<file path="config.mk">
export PLATFORM = asap7
export DESIGN_NAME = mem_port_arbiter
export DESIGN_NICKNAME = d
export VERILOG_FILES = /design/src/rtl/mem_port_arbiter.sv
export SDC_FILE = /design/constraint.sdc
export NUM_CORES = 1
export LEC_CHECK = 0
export ABC_AREA = 1
export BUFFER_PORTS_ARGS = -buffer_cell BUFx2_ASAP7_75t_R
export CAP_MARGIN = 20
export CORE_MARGIN = 0.5
export CORE_UTILIZATION = 56
export CORNER = BC
export CTS_CLUSTER_DIAMETER = 15
export DETAILED_ROUTE_END_ITERATION = 8
export GPL_TIMING_DRIVEN = 0
export MAX_ROUTING_LAYER = M5
export PLACE_DENSITY_LB_ADDON = 0.25
export SLEW_MARGIN = 10
export SYNTH_ARGS = -nofsm -noshare
export SYNTH_HDL_FRONTEND = slang
export SYNTH_SLANG_ARGS = --single-unit
</file>
<file path="constraint.sdc">
# times in ps, capacitances in fF
create_clock -name clk -period 775 [get_ports clk]
set_clock_uncertainty 5 [all_clocks]
set_input_delay 77.5 -clock clk [delete_from_list [all_inputs] [get_ports clk]]
set_output_delay 77.5 -clock clk [all_outputs]
set_load 1 [all_outputs]
</file>
<file path="src/rtl/mem_port_arbiter.sv">
// Round-robin arbiter sharing one single-ported memory between instruction fetch and load/store.
// Define ARB_PERF_CNT_EN to add saturating stall and conflict performance counters.
module mem_port_arbiter #(
    parameter int unsigned WIDTH = 32,
    parameter int unsigned BE_W  = WIDTH / 8
) (
    input  logic             clk,
    input  logic             rst,
    input  logic             if_req,
    input  logic [WIDTH-1:0] if_addr,
    output logic [WIDTH-1:0] if_rdata,
    output logic             if_valid,
    input  logic             d_req,
    input  logic             d_we,
    input  logic [BE_W-1:0]  d_be,
    input  logic [WIDTH-1:0] d_addr,
    input  logic [WIDTH-1:0] d_wdata,
    output logic [WIDTH-1:0] d_rdata,
    output logic             d_valid,
    output logic             mem_req,
    output logic             mem_we,
    output logic [BE_W-1:0]  mem_be,
    output logic [WIDTH-1:0] mem_addr,
    output logic [WIDTH-1:0] mem_wdata,
    input  logic             mem_ready,
    input  logic [WIDTH-1:0] mem_rdata,
`ifdef ARB_PERF_CNT_EN
    output logic [31:0]      perf_stall_cnt,
    output logic [31:0]      perf_conflict_cnt,
`endif
    output logic             stall
);

    typedef enum logic [1:0] {StIdle, StBusyI, StBusyD, StResp} state_e;

    state_e           state_q, state_d;
    logic             last_d_q, last_d_d;  // 1: data side won the last grant
    logic             mem_req_q, mem_req_d;
    logic             mem_we_q, mem_we_d;
    logic [BE_W-1:0]  mem_be_q, mem_be_d;
    logic [WIDTH-1:0] mem_addr_q, mem_addr_d;
    logic [WIDTH-1:0] mem_wdata_q, mem_wdata_d;
    logic [WIDTH-1:0] if_rdata_q, if_rdata_d;
    logic [WIDTH-1:0] d_rdata_q, d_rdata_d;
    logic             if_valid_q, if_valid_d;
    logic             d_valid_q, d_valid_d;
    logic             pick_d;

    // Data wins when alone, or when both request and fetch had the last grant.
    assign pick_d = d_req & (~if_req | ~last_d_q);

    always_comb begin
        state_d     = state_q;
        last_d_d    = last_d_q;
        mem_req_d   = mem_req_q;
        mem_we_d    = mem_we_q;
        mem_be_d    = mem_be_q;
        mem_addr_d  = mem_addr_q;
        mem_wdata_d = mem_wdata_q;
        if_rdata_d  = if_rdata_q;
        d_rdata_d   = d_rdata_q;
        if_valid_d  = 1'b0;
        d_valid_d   = 1'b0;
        unique case (state_q)
            StIdle: begin
                if (pick_d) begin
                    state_d     = StBusyD;
                    mem_req_d   = 1'b1;
                    mem_we_d    = d_we;
                    mem_be_d    = d_be;
                    mem_addr_d  = d_addr;
                    mem_wdata_d = d_wdata;
                end else if (if_req) begin
                    state_d     = StBusyI;
                    mem_req_d   = 1'b1;
                    mem_we_d    = 1'b0;
                    mem_be_d    = '0;
                    mem_addr_d  = if_addr;
                    mem_wdata_d = '0;
                end
            end
            StBusyI: begin
                if (mem_ready) begin
                    state_d    = StResp;
                    mem_req_d  = 1'b0;
                    if_rdata_d = mem_rdata;
                    if_valid_d = 1'b1;
                    last_d_d   = 1'b0;
                end
            end
            StBusyD: begin
                if (mem_ready) begin
                    state_d   = StResp;
                    mem_req_d = 1'b0;
                    if (!mem_we_q) begin
                        d_rdata_d = mem_rdata;
                    end
                    d_valid_d = 1'b1;
                    last_d_d  = 1'b1;
                end
            end
            StResp: begin
                state_d = StIdle;
            end
            default: begin
                state_d = StIdle;
            end
        endcase
    end

    always_ff @(posedge clk or posedge rst) begin
        if (rst) begin
            state_q     <= StIdle;
            last_d_q    <= 1'b0;
            mem_req_q   <= 1'b0;
            mem_we_q    <= 1'b0;
            mem_be_q    <= '0;
            mem_addr_q  <= '0;
            mem_wdata_q <= '0;
            if_rdata_q  <= '0;
            d_rdata_q   <= '0;
            if_valid_q  <= 1'b0;
            d_valid_q   <= 1'b0;
        end else begin
            state_q     <= state_d;
            last_d_q    <= last_d_d;
            mem_req_q   <= mem_req_d;
            mem_we_q    <= mem_we_d;
            mem_be_q    <= mem_be_d;
            mem_addr_q  <= mem_addr_d;
            mem_wdata_q <= mem_wdata_d;
            if_rdata_q  <= if_rdata_d;
            d_rdata_q   <= d_rdata_d;
            if_valid_q  <= if_valid_d;
            d_valid_q   <= d_valid_d;
        end
    end

    assign mem_req   = mem_req_q;
    assign mem_we    = mem_we_q;
    assign mem_be    = mem_be_q;
    assign mem_addr  = mem_addr_q;
    assign mem_wdata = mem_wdata_q;
    assign if_rdata  = if_rdata_q;
    assign d_rdata   = d_rdata_q;
    assign if_valid  = if_valid_q;
    assign d_valid   = d_valid_q;
    assign stall     = (if_req & ~if_valid_q) | (d_req & ~d_valid_q);

`ifdef ARB_PERF_CNT_EN
    logic [31:0] stall_cnt_q, conflict_cnt_q;
    logic        conflict;

    assign conflict = (state_q == StIdle) & if_req & d_req;

    always_ff @(posedge clk or posedge rst) begin
        if (rst) begin
            stall_cnt_q    <= '0;
            conflict_cnt_q <= '0;
        end else begin
            if (stall && stall_cnt_q != 32'hFFFF_FFFF) begin
                stall_cnt_q <= stall_cnt_q + 32'd1;
            end
            if (conflict && conflict_cnt_q != 32'hFFFF_FFFF) begin
                conflict_cnt_q <= conflict_cnt_q + 32'd1;
            end
        end
    end

    assign perf_stall_cnt    = stall_cnt_q;
    assign perf_conflict_cnt = conflict_cnt_q;
`endif

endmodule
</file>
==> results of run 1 <==
-- worst max-delay path by stage --
stage	to	slack, ps	cells after the start	start
5_1_grt	mem_we	474	4	mem_we$_DFFE_PP0P_
3_5_place_dp	mem_wdata[18]$_DFFE_PP0P_	547	7	d_req
2_1_floorplan	d_rdata[0]$_DFFE_PP0P_	433	1	rst
6_report	mem_we	484	4	mem_we$_DFFE_PP0P_
4_1_cts	mem_we	485	4	mem_we$_DFFE_PP0P_
3_3_place_gp	d_rdata[23]$_DFFE_PP0P_	354	2	rst
-- metal layers --
metal	global-route usage (%)	vias to the layer above	part of all wire, %
M1	-	2980	-
M7	-	-	0
M5	5.339	0	6.9
M2	27.90	4032	34
M3	24.29	517	47
M4	4.843	161	12
M6	-	0	0
-- area by class of cell --
class | instances | share of cell area (%)
Sequential cell | 139 | 37.39
Multi-Input combinational cell | 388 | 29.52
Timing Repair Buffer | 276 | 14.81
Inverter | 182 | 5.691
Tie cell | 139 | 4.315
Clock buffer | 21 | 2.897
Buffer | 43 | 2.597
Tap cell | 100 | 2.069
Clock inverter | 11 | 0.7139
-- through the flow --
stage               hold slack, ps  instances  setup slack (ps)  area (um2)  utilization, %
floorplan                    33.03        891             433.0       112.0               -
global placement             34.07       1264             353.9       134.8           72.82
detailed placement           34.33       1267             546.9       135.8           73.35
CTS                          19.10       1299             485.2       140.9           76.10
global route                 16.72       1299             473.9       140.9           76.10
finish                       19.51       1299             484.5       140.9           76.10
-- cells by family (layout without fill, tap and decap cells) --
logic type      after synthesis  after routing
compound gates              175            175
xor+xnor                      2              2
buf+inv                     225            533
flops                       139            139
other cells                   1            139
simple gates                211            211
-- synthesized netlist by cell type, drive strengths merged --
cell and count:
INV 182, DFFASRHQN 139, OAI21 105, NOR2 100, NAND2 77, AOI21 67, BUF 43, NOR3 32
AO21 2, AND2 1, AND3 1, AO22 1, TIEHI 1, XNOR2 1, XOR2 1
-- power by group through the flow --
stage	combinational, uW	clock (uW)	sequential, uW
floorplan	519	0	520
global placement	724	0	525
detailed placement	734	0	522
CTS	738	274	516
global route	772	284	521
finish	733	273	516
-- worst min-delay path: stages --
cell and delay [ps]:
BUFx2 11, INVx1 6, OAI21x1 6
-- flip-flops by register name, indices dropped and copies added, names as in the netlist --
name,count
d_rdata,32
if_rdata,32
mem_addr,32
mem_wdata,32
mem_be,4
state_q,2
d_valid,1
if_valid,1
last_d_q,1
mem_req,1
mem_we,1
==> results.cfg, run 1 <==
[die]
io_pins = 275
core_um2 = 185.2
die_w_um = 14.76
die_h_um = 14.76
die_area_um2 = 217.7
start_util_pct = 57.24
std_cell_rows = 50

[power]
leakage_uw = 0.06397
clkPwrFrac_pct = 18.0
seq_power_share_pct = 33.9
p_total_uw = 1522
p_switching_uw = 607.4
combPwrFrac_pct = 48.2
internal_power_uw = 914.8
swShare_pct = 39.90
max-vdd-ir-drop_uv = 3416
p_per_area_nw_per_um2 = 10800

[sta]
fin_crit_ps = 290.5
rsz0062_at_grt = no
relSlewSlack_pct = 67.74
slew_viol_final = 0
finalSetupViolCount = 0
worstMarginPinSlew_ps = 103.2
finalCritPeriodShare_pct = 37.49
maxClockFrequency_mhz = 3442
finalSetupTns_ps = 0
hold_viol_final = 0

[run_status]
status = complete, no violations

[setup_path]
path_buf_inv = 4
r2r_setup_slack_ps = 578
crit_fanout = 10
timing.critical_path.mode_cell = BUFx2
critPathTopFamily = buffers and inverters
arrival_ps = 208
rr_worst_depth = 7
rr_endpoint = mem_wdata[5]$_DFFE_PP0P_
critPathLaunchType = flop
cpPeakStageDelay_ps = 38
r2r_start = state_q[1]$_DFFE_PP0P_
critPathSlowestCell = DFFASRHQNx1
crit_required_ps = 693
path_cells = BUFx2 > INVx1 > BUFx3 > BUFx2
end_kind = primary output
timing_worst_setup_path_type = flop to primary output

[cells_and_area]
nets = 1324
multi_input_area_um2 = 41.60
regArea_um2 = 52.69
final_common_cell = BUFx2
antennaDiodeCount = 0
syn2layout_area_growth_pct = 32.96
n_fill_cell = 1007
mostFrequentLayoutCells = BUFx2, INVx1, DFFASRHQNx1, TIEHIx1, OAI21x1
drive_gt1_share_pct = 29.94

[detailed_routing]
drt_iter0_markers = 118
wl_m3_um = 1013
drt-pass1-iter-count = 4
routed_wl_um = 2157
final_antenna_net_count = 0
wl_m2_um = 727
wl_m4_um = 266
drt-vias-per-instance = 5.920
drcViolationCount = 0
num_vias = 7690
routedWlPerCell_um = 1.661

[clocking]
clock-sinks = 139
cts_tree = done
cts_hold_buf = 0
clk_pin_slew_ps = 12
cts.repair.resized = 0
htree_levels = 4
cts_setup_buffers = 0
clockRootBuffer = BUFx4
clockBufferDepth = 2
clk_latency_ps = 64
numCtsBuffers = 17

[yosys]
synth_xor_area_share_pct = 0.3027
avgSynthCellArea_um2 = 0.1407
synthAdderAreaFrac_pct = 0
ys_seq_area_share_pct = 49.72
synth_area_leader_cell = DFFASRHQNx1
synthSimpleGateAreaFrac_pct = 19.73
postSynthCellCount = 753
yosys-top-cells-area = DFFASRHQNx1, OAI21x1, NOR2x1
synth.yosys.warnings = 1
synth-seq-cells = 139
synth.top_cell.area_share_pct = 49.72
syn_area_um2 = 106.0
synth_comb_area_leader = simple AND/OR/NAND/NOR gates
synth.distinct_cells = 20
synth_compound_area_share_pct = 19.22

[hold_path]
min_path_type = input port to flop
hold_depth = 3
hold_path_startpoint = d_we
whs_endpoint = mem_we$_DFFE_PP0P_

[placement]
port_buffers = 273
place_hpwl_um = 1694
gp_congestion = 0.5958

[global_route]
grt_use_total_pct = 16.38
grt_pass1_vias = 7643
grt_start_max_net_pins = 42
grt_pass1_wl_um = 3460
overflow = 0

[run]
maxCapViolCount = 0
No activity file was read; power rests on OpenSTA's default activity.
==> run 2, diff against run 1 <==
--- a/config.mk
+++ b/config.mk
@@ -9,7 +9,7 @@
 export BUFFER_PORTS_ARGS = -buffer_cell BUFx2_ASAP7_75t_R
 export CAP_MARGIN = 20
 export CORE_MARGIN = 0.5
-export CORE_UTILIZATION = 56
+export CORE_UTILIZATION = 52
 export CORNER = BC
 export CTS_CLUSTER_DIAMETER = 15
 export DETAILED_ROUTE_END_ITERATION = 8
==> constraint.sdc (replaced) <==
# times in ps, capacitances in fF
create_clock -name clk -period 300 [get_ports clk]
set_clock_uncertainty 5 [all_clocks]
set_input_delay 30 -clock clk [delete_from_list [all_inputs] [get_ports clk]]
set_output_delay 30 -clock clk [all_outputs]
set_load 1 [all_outputs]
==> results.cfg, run 2 (synthesis gave the netlist of run 1 again) <==
[run_status]
status = complete, no violations

[cells_and_area]
antennaDiodeCount = 0
syn2layout_area_growth_pct = 55.66
fin_util_pct = 82.74
final_common_cell = BUFx2
drive_gt1_share_pct = 44.95
nets = 1653
finalNonFillerCells = 1630
mostFrequentLayoutCells = BUFx2, INVx1, DFFASRHQNx1, TIEHIx1, OAI21x1

[detailed_routing]
routed_wl_um = 2752
num_vias = 9380
routedWlPerCell_um = 1.688
drt_iter0_markers = 144
wl_m3_um = 1464
drt-vias-per-instance = 5.755
drcViolationCount = 0
wl_m2_um = 841
wl_m4_um = 311
final_antenna_net_count = 0
drt-pass1-iter-count = 4

[setup_path]
critPathCapture = mem_we
crit_required_ps = 265
r2r_setup_slack_ps = 91
crit_fanout = 10
timing_worst_setup_path_type = flop to primary output
rr_endpoint = mem_addr[19]$_DFFE_PP0P_
arrival_ps = 208
end_kind = primary output
r2r_start = state_q[1]$_DFFE_PP0P_
rr_worst_depth = 8
critPathLaunchType = flop
worst_setup_path_startpoint = mem_we$_DFFE_PP0P_

[run]
maxCapViolCount = 0

[placement]
place_hpwl_um = 1743
place_ws_ps = 105.3
gp_congestion = 0.5931
dp_cells = 1271
port_buffers = 273

[clocking]
clk_pin_slew_ps = 13
clk_latency_ps = 60
cts_setup_buffers = 0
numCtsBuffers = 17
clock-sinks = 139
cts_tree = done
clockBufferDepth = 2
clockRootBuffer = BUFx4
htree_levels = 4

[sta]
timing.hold.ws_ps = 1.287
hold_viol_final = 0
fin_crit_ps = 243.0
finalSetupViolCount = 0
slew_viol_final = 0
relSlewSlack_pct = 78.33
maxClockFrequency_mhz = 4116
setup_slack_ps = 57.04
finalCritPeriodShare_pct = 80.99
rsz0062_at_grt = no
worstMarginPinSlew_ps = 69.34

[hold_path]
min_path_type = input port to flop
hold_path_startpoint = mem_rdata[0]

[die]
std_cell_rows = 52
start_util_pct = 53.15
die_h_um = 15.28
die_area_um2 = 233.4
die_w_um = 15.28
io_pins = 275
core_um2 = 199.4

[global_route]
grt_pass1_wl_um = 4175
overflow = 0
grt_pass1_vias = 9133
grt_use_total_pct = 18.37
grt_start_max_net_pins = 44

[power]
leakage_uw = 0.07843
p_per_area_nw_per_um2 = 25330
max-vdd-ir-drop_uv = 7905
-- run 2: worst max-delay path, cell delays in order (launching register included) --
cell,delay [ps]
DFFASRHQNx1,39
BUFx2,23
INVx1,30
BUFx3,32
BUFx2,20
-- run 2: metrics by stage --
stage          area, um2  total power [uW]  setup TNS, ps
2_1_floorplan      112.0              2683              0
3_3_place_gp       135.0              3234          -9701
3_5_place_dp       135.9              3252              0
4_1_cts            160.1              4121              0
5_1_grt            165.0              4321              0
6_report           165.0              4180              0
-- run 2: layout make-up --
type	count	area (um2)
buffer	43	3.660
clock buffer	22	4.359
clock inverter	8	0.6853
fill	835	34.42
inverter	182	8.019
multi-input combinational	388	41.60
sequential	139	52.69
tap	104	3.033
tie	139	6.080
timing repair buffer	605	44.85
-- run 2: per-layer routing --
metal,GRT usage (%),part of all wire (%)
M2,28.93,31
M3,30.60,53
M4,4.435,11
M5,4.889,4.9
M6,-,0
M7,-,0
-- run 2: worst min-delay path by stage --
stage	to	cells past startpoint
CTS	mem_addr[10]$_DFFE_PP0P_	3
finish	if_rdata[0]$_DFFE_PP0P_	5
global placement	if_rdata[23]$_DFFE_PP0P_	1
floorplan	mem_be[0]$_DFFE_PP0P_	2
detailed placement	if_rdata[28]$_DFFE_PP0P_	1
global route	if_rdata[9]$_DFFE_PP0P_	5
-- run 2: repair_timing --
item / 4_1_cts / 5_1_grt
endpoints found under the hold margin: 160 / 53
gates resized for setup: 0 / 0
hold buffers: 262 / 67
-- run 2: power by group --
part	switching [uW]	leakage [uW]	internal, uW
clock network	285	0.00463	419
registers	145	0.0163	1190
logic	1210	0.0576	926
total	1640	0.0784	2540
==> run 3, diff against run 2 <==
==> constraint.sdc (replaced) <==
# times in ps, capacitances in fF
create_clock -name clk -period 229 [get_ports clk]
set_clock_uncertainty 5 [all_clocks]
set_input_delay 22.9 -clock clk [delete_from_list [all_inputs] [get_ports clk]]
set_output_delay 22.9 -clock clk [all_outputs]
set_load 1 [all_outputs]
==> results.cfg, run 3 (synthesis gave the netlist of run 1 again) <==
[setup_path]
timing.critical_path.mode_cell = BUFx2
critPathSlowestCell = DFFASRHQNx1
critPathLaunchType = flop
path_cells = BUFx2 > INVx2 > BUFx4f > BUFx2
cpPeakStageDelay_ps = 39
rr_worst_depth = 8
path_buf_inv = 4
timing_worst_setup_path_type = flop to primary output
crit_fanout = 10
crit_required_ps = 201
critPathTopFamily = buffers and inverters
r2r_start = state_q[1]$_DFFE_PP0P_
rr_endpoint = mem_addr[22]$_DFFE_PP0P_
r2r_setup_slack_ps = 12
arrival_ps = 190
end_kind = primary output

[power]
internal_power_uw = 3371
p_switching_uw = 2299
swShare_pct = 40.54
max-vdd-ir-drop_uv = 11050
p_per_area_nw_per_um2 = 32400
seq_power_share_pct = 31.1
combPwrFrac_pct = 52.8
leakage_uw = 0.08447
clkPwrFrac_pct = 16.1

[clocking]
numCtsBuffers = 17
cts_setup_buffers = 0
clockRootBuffer = BUFx4
clk_latency_ps = 61
cts_tree = done
clockBufferDepth = 2
clock-sinks = 139
clk_pin_slew_ps = 12
htree_levels = 4

[cells_and_area]
nets = 1783
antennaDiodeCount = 0
final_common_cell = BUFx2
mostFrequentLayoutCells = BUFx2, INVx1, DFFASRHQNx1, TIEHIx1, OAI21x1
syn2layout_area_growth_pct = 65.13
finalNonFillerCells = 1762
drive_gt1_share_pct = 49.40

[sta]
slew_viol_final = 0
finalCritPeriodShare_pct = 95.21
worstMarginPinSlew_ps = 111.6
finalSetupTns_ps = 0
fin_crit_ps = 218.0
timing.hold.ws_ps = 1.575
rsz0062_at_grt = no
relSlewSlack_pct = 65.13
maxClockFrequency_mhz = 4586
hold_viol_final = 0
finalSetupViolCount = 0

[global_route]
grt_pass1_vias = 8914
grt_use_total_pct = 18.41
grt_start_max_net_pins = 56
grt_pass1_wl_um = 4184
overflow = 0

[die]
io_pins = 275
std_cell_rows = 52
die_area_um2 = 233.4
core_um2 = 199.4
die_w_um = 15.28
start_util_pct = 53.15
die_h_um = 15.28

[detailed_routing]
wl_m3_um = 1768
routed_wl_um = 3270
wl_m2_um = 937
drcViolationCount = 0
drt-pass1-iter-count = 4
final_antenna_net_count = 0
drt_iter0_markers = 99
routedWlPerCell_um = 1.856
wl_m4_um = 415
num_vias = 10400
drt-vias-per-instance = 5.904

[run]
maxCapViolCount = 0

[placement]
place_hpwl_um = 1696
gp_congestion = 0.5840
port_buffers = 273
dp_cells = 1270

[run_status]
status = complete, no violations

[hold_path]
min_path_type = input port to async pin
==> run 3: cell count changes in the layout (fill, tap and decap cells not counted), moves of 3 or more <==
cell and delta:
INVx4 +4, BUFx2 +132, BUFx8 -3, INVx3 -3, CKINVDCx5p33 +3
==> run 3: layout make-up <==
| type | instances | area [um2] |
|---|---|---|
| Fill cell | 665 | 24.39 |
| Sequential cell | 139 | 52.69 |
| Clock buffer | 19 | 3.674 |
| Buffer | 43 | 3.689 |
| Tap cell | 104 | 3.033 |
| Timing Repair Buffer | 735 | 54.08 |
| Inverter | 182 | 8.034 |
| Clock inverter | 13 | 2.129 |
| Tie cell | 139 | 6.080 |
| Multi-Input combinational cell | 388 | 41.60 |
==> run 3: power by group through the flow <==
stage               Clock [uW]  Combinational [uW]  Sequential [uW]
detailed placement           0                2490             1770
finish                     913                2990             1770
floorplan                    0                1760             1750
global placement             0                2460             1770
CTS                        918                2750             1750
global route               947                3110             1780
==> run 3: per-stage QoR <==
| stage | utilization (%) | instance area (um2) | power [uW] | setup WS [ps] |
|---|---|---|---|---|
| 5_1_grt | 87.77 | 175.0 | 5841 | 2.230 |
| 3_3_place_gp | 67.69 | 135.0 | 4227 | 21.16 |
| 2_1_floorplan | - | 112.0 | 3508 | 54.68 |
| 6_report | 87.77 | 175.0 | 5670 | 10.96 |
| 4_1_cts | 80.51 | 160.5 | 5413 | 6.236 |
| 3_5_place_dp | 68.02 | 135.6 | 4252 | 36.10 |
==> run 3: layer usage <==
| metal | vias up | global-route usage (%) | part of all wire [%] |
|---|---|---|---|
| M6 | 0 | - | 0 |
| M7 | - | - | 0 |
| M1 | 3898 | - | - |
| M3 | 884 | 30.44 | 54 |
| M2 | 5435 | 29.19 | 29 |
| M5 | 0 | 4.586 | 4.6 |
| M4 | 185 | 4.899 | 13 |
==> run 3: timing repair <==
item,4_1_cts,5_1_grt
cloned,0,0
endpoints found under the hold margin,177,120
gates resized for setup,1,1
setup endpoints to repair,1,1
hold buffers,262,198
==> run 3: worst min-delay path, stage by stage <==
cell   delay (ps)
BUFx2          10
BUFx2          12
BUFx2          14
INVx3          31
==> run 3: how the worst max path moves through the flow <==
stage                           startpoint                   endpoint  slack [ps]  cells after the start
floorplan           state_q[1]$_DFFE_PP0P_   mem_addr[10]$_DFFE_PP0P_          55                      7
global placement                       rst    if_rdata[9]$_DFFE_PP0P_          21                      2
detailed placement  state_q[1]$_DFFE_PP0P_  mem_wdata[18]$_DFFE_PP0P_          36                      7
CTS                     mem_we$_DFFE_PP0P_                     mem_we           6                      4
global route            mem_we$_DFFE_PP0P_                     mem_we           2                      4
finish                  mem_we$_DFFE_PP0P_                     mem_we          11                      4
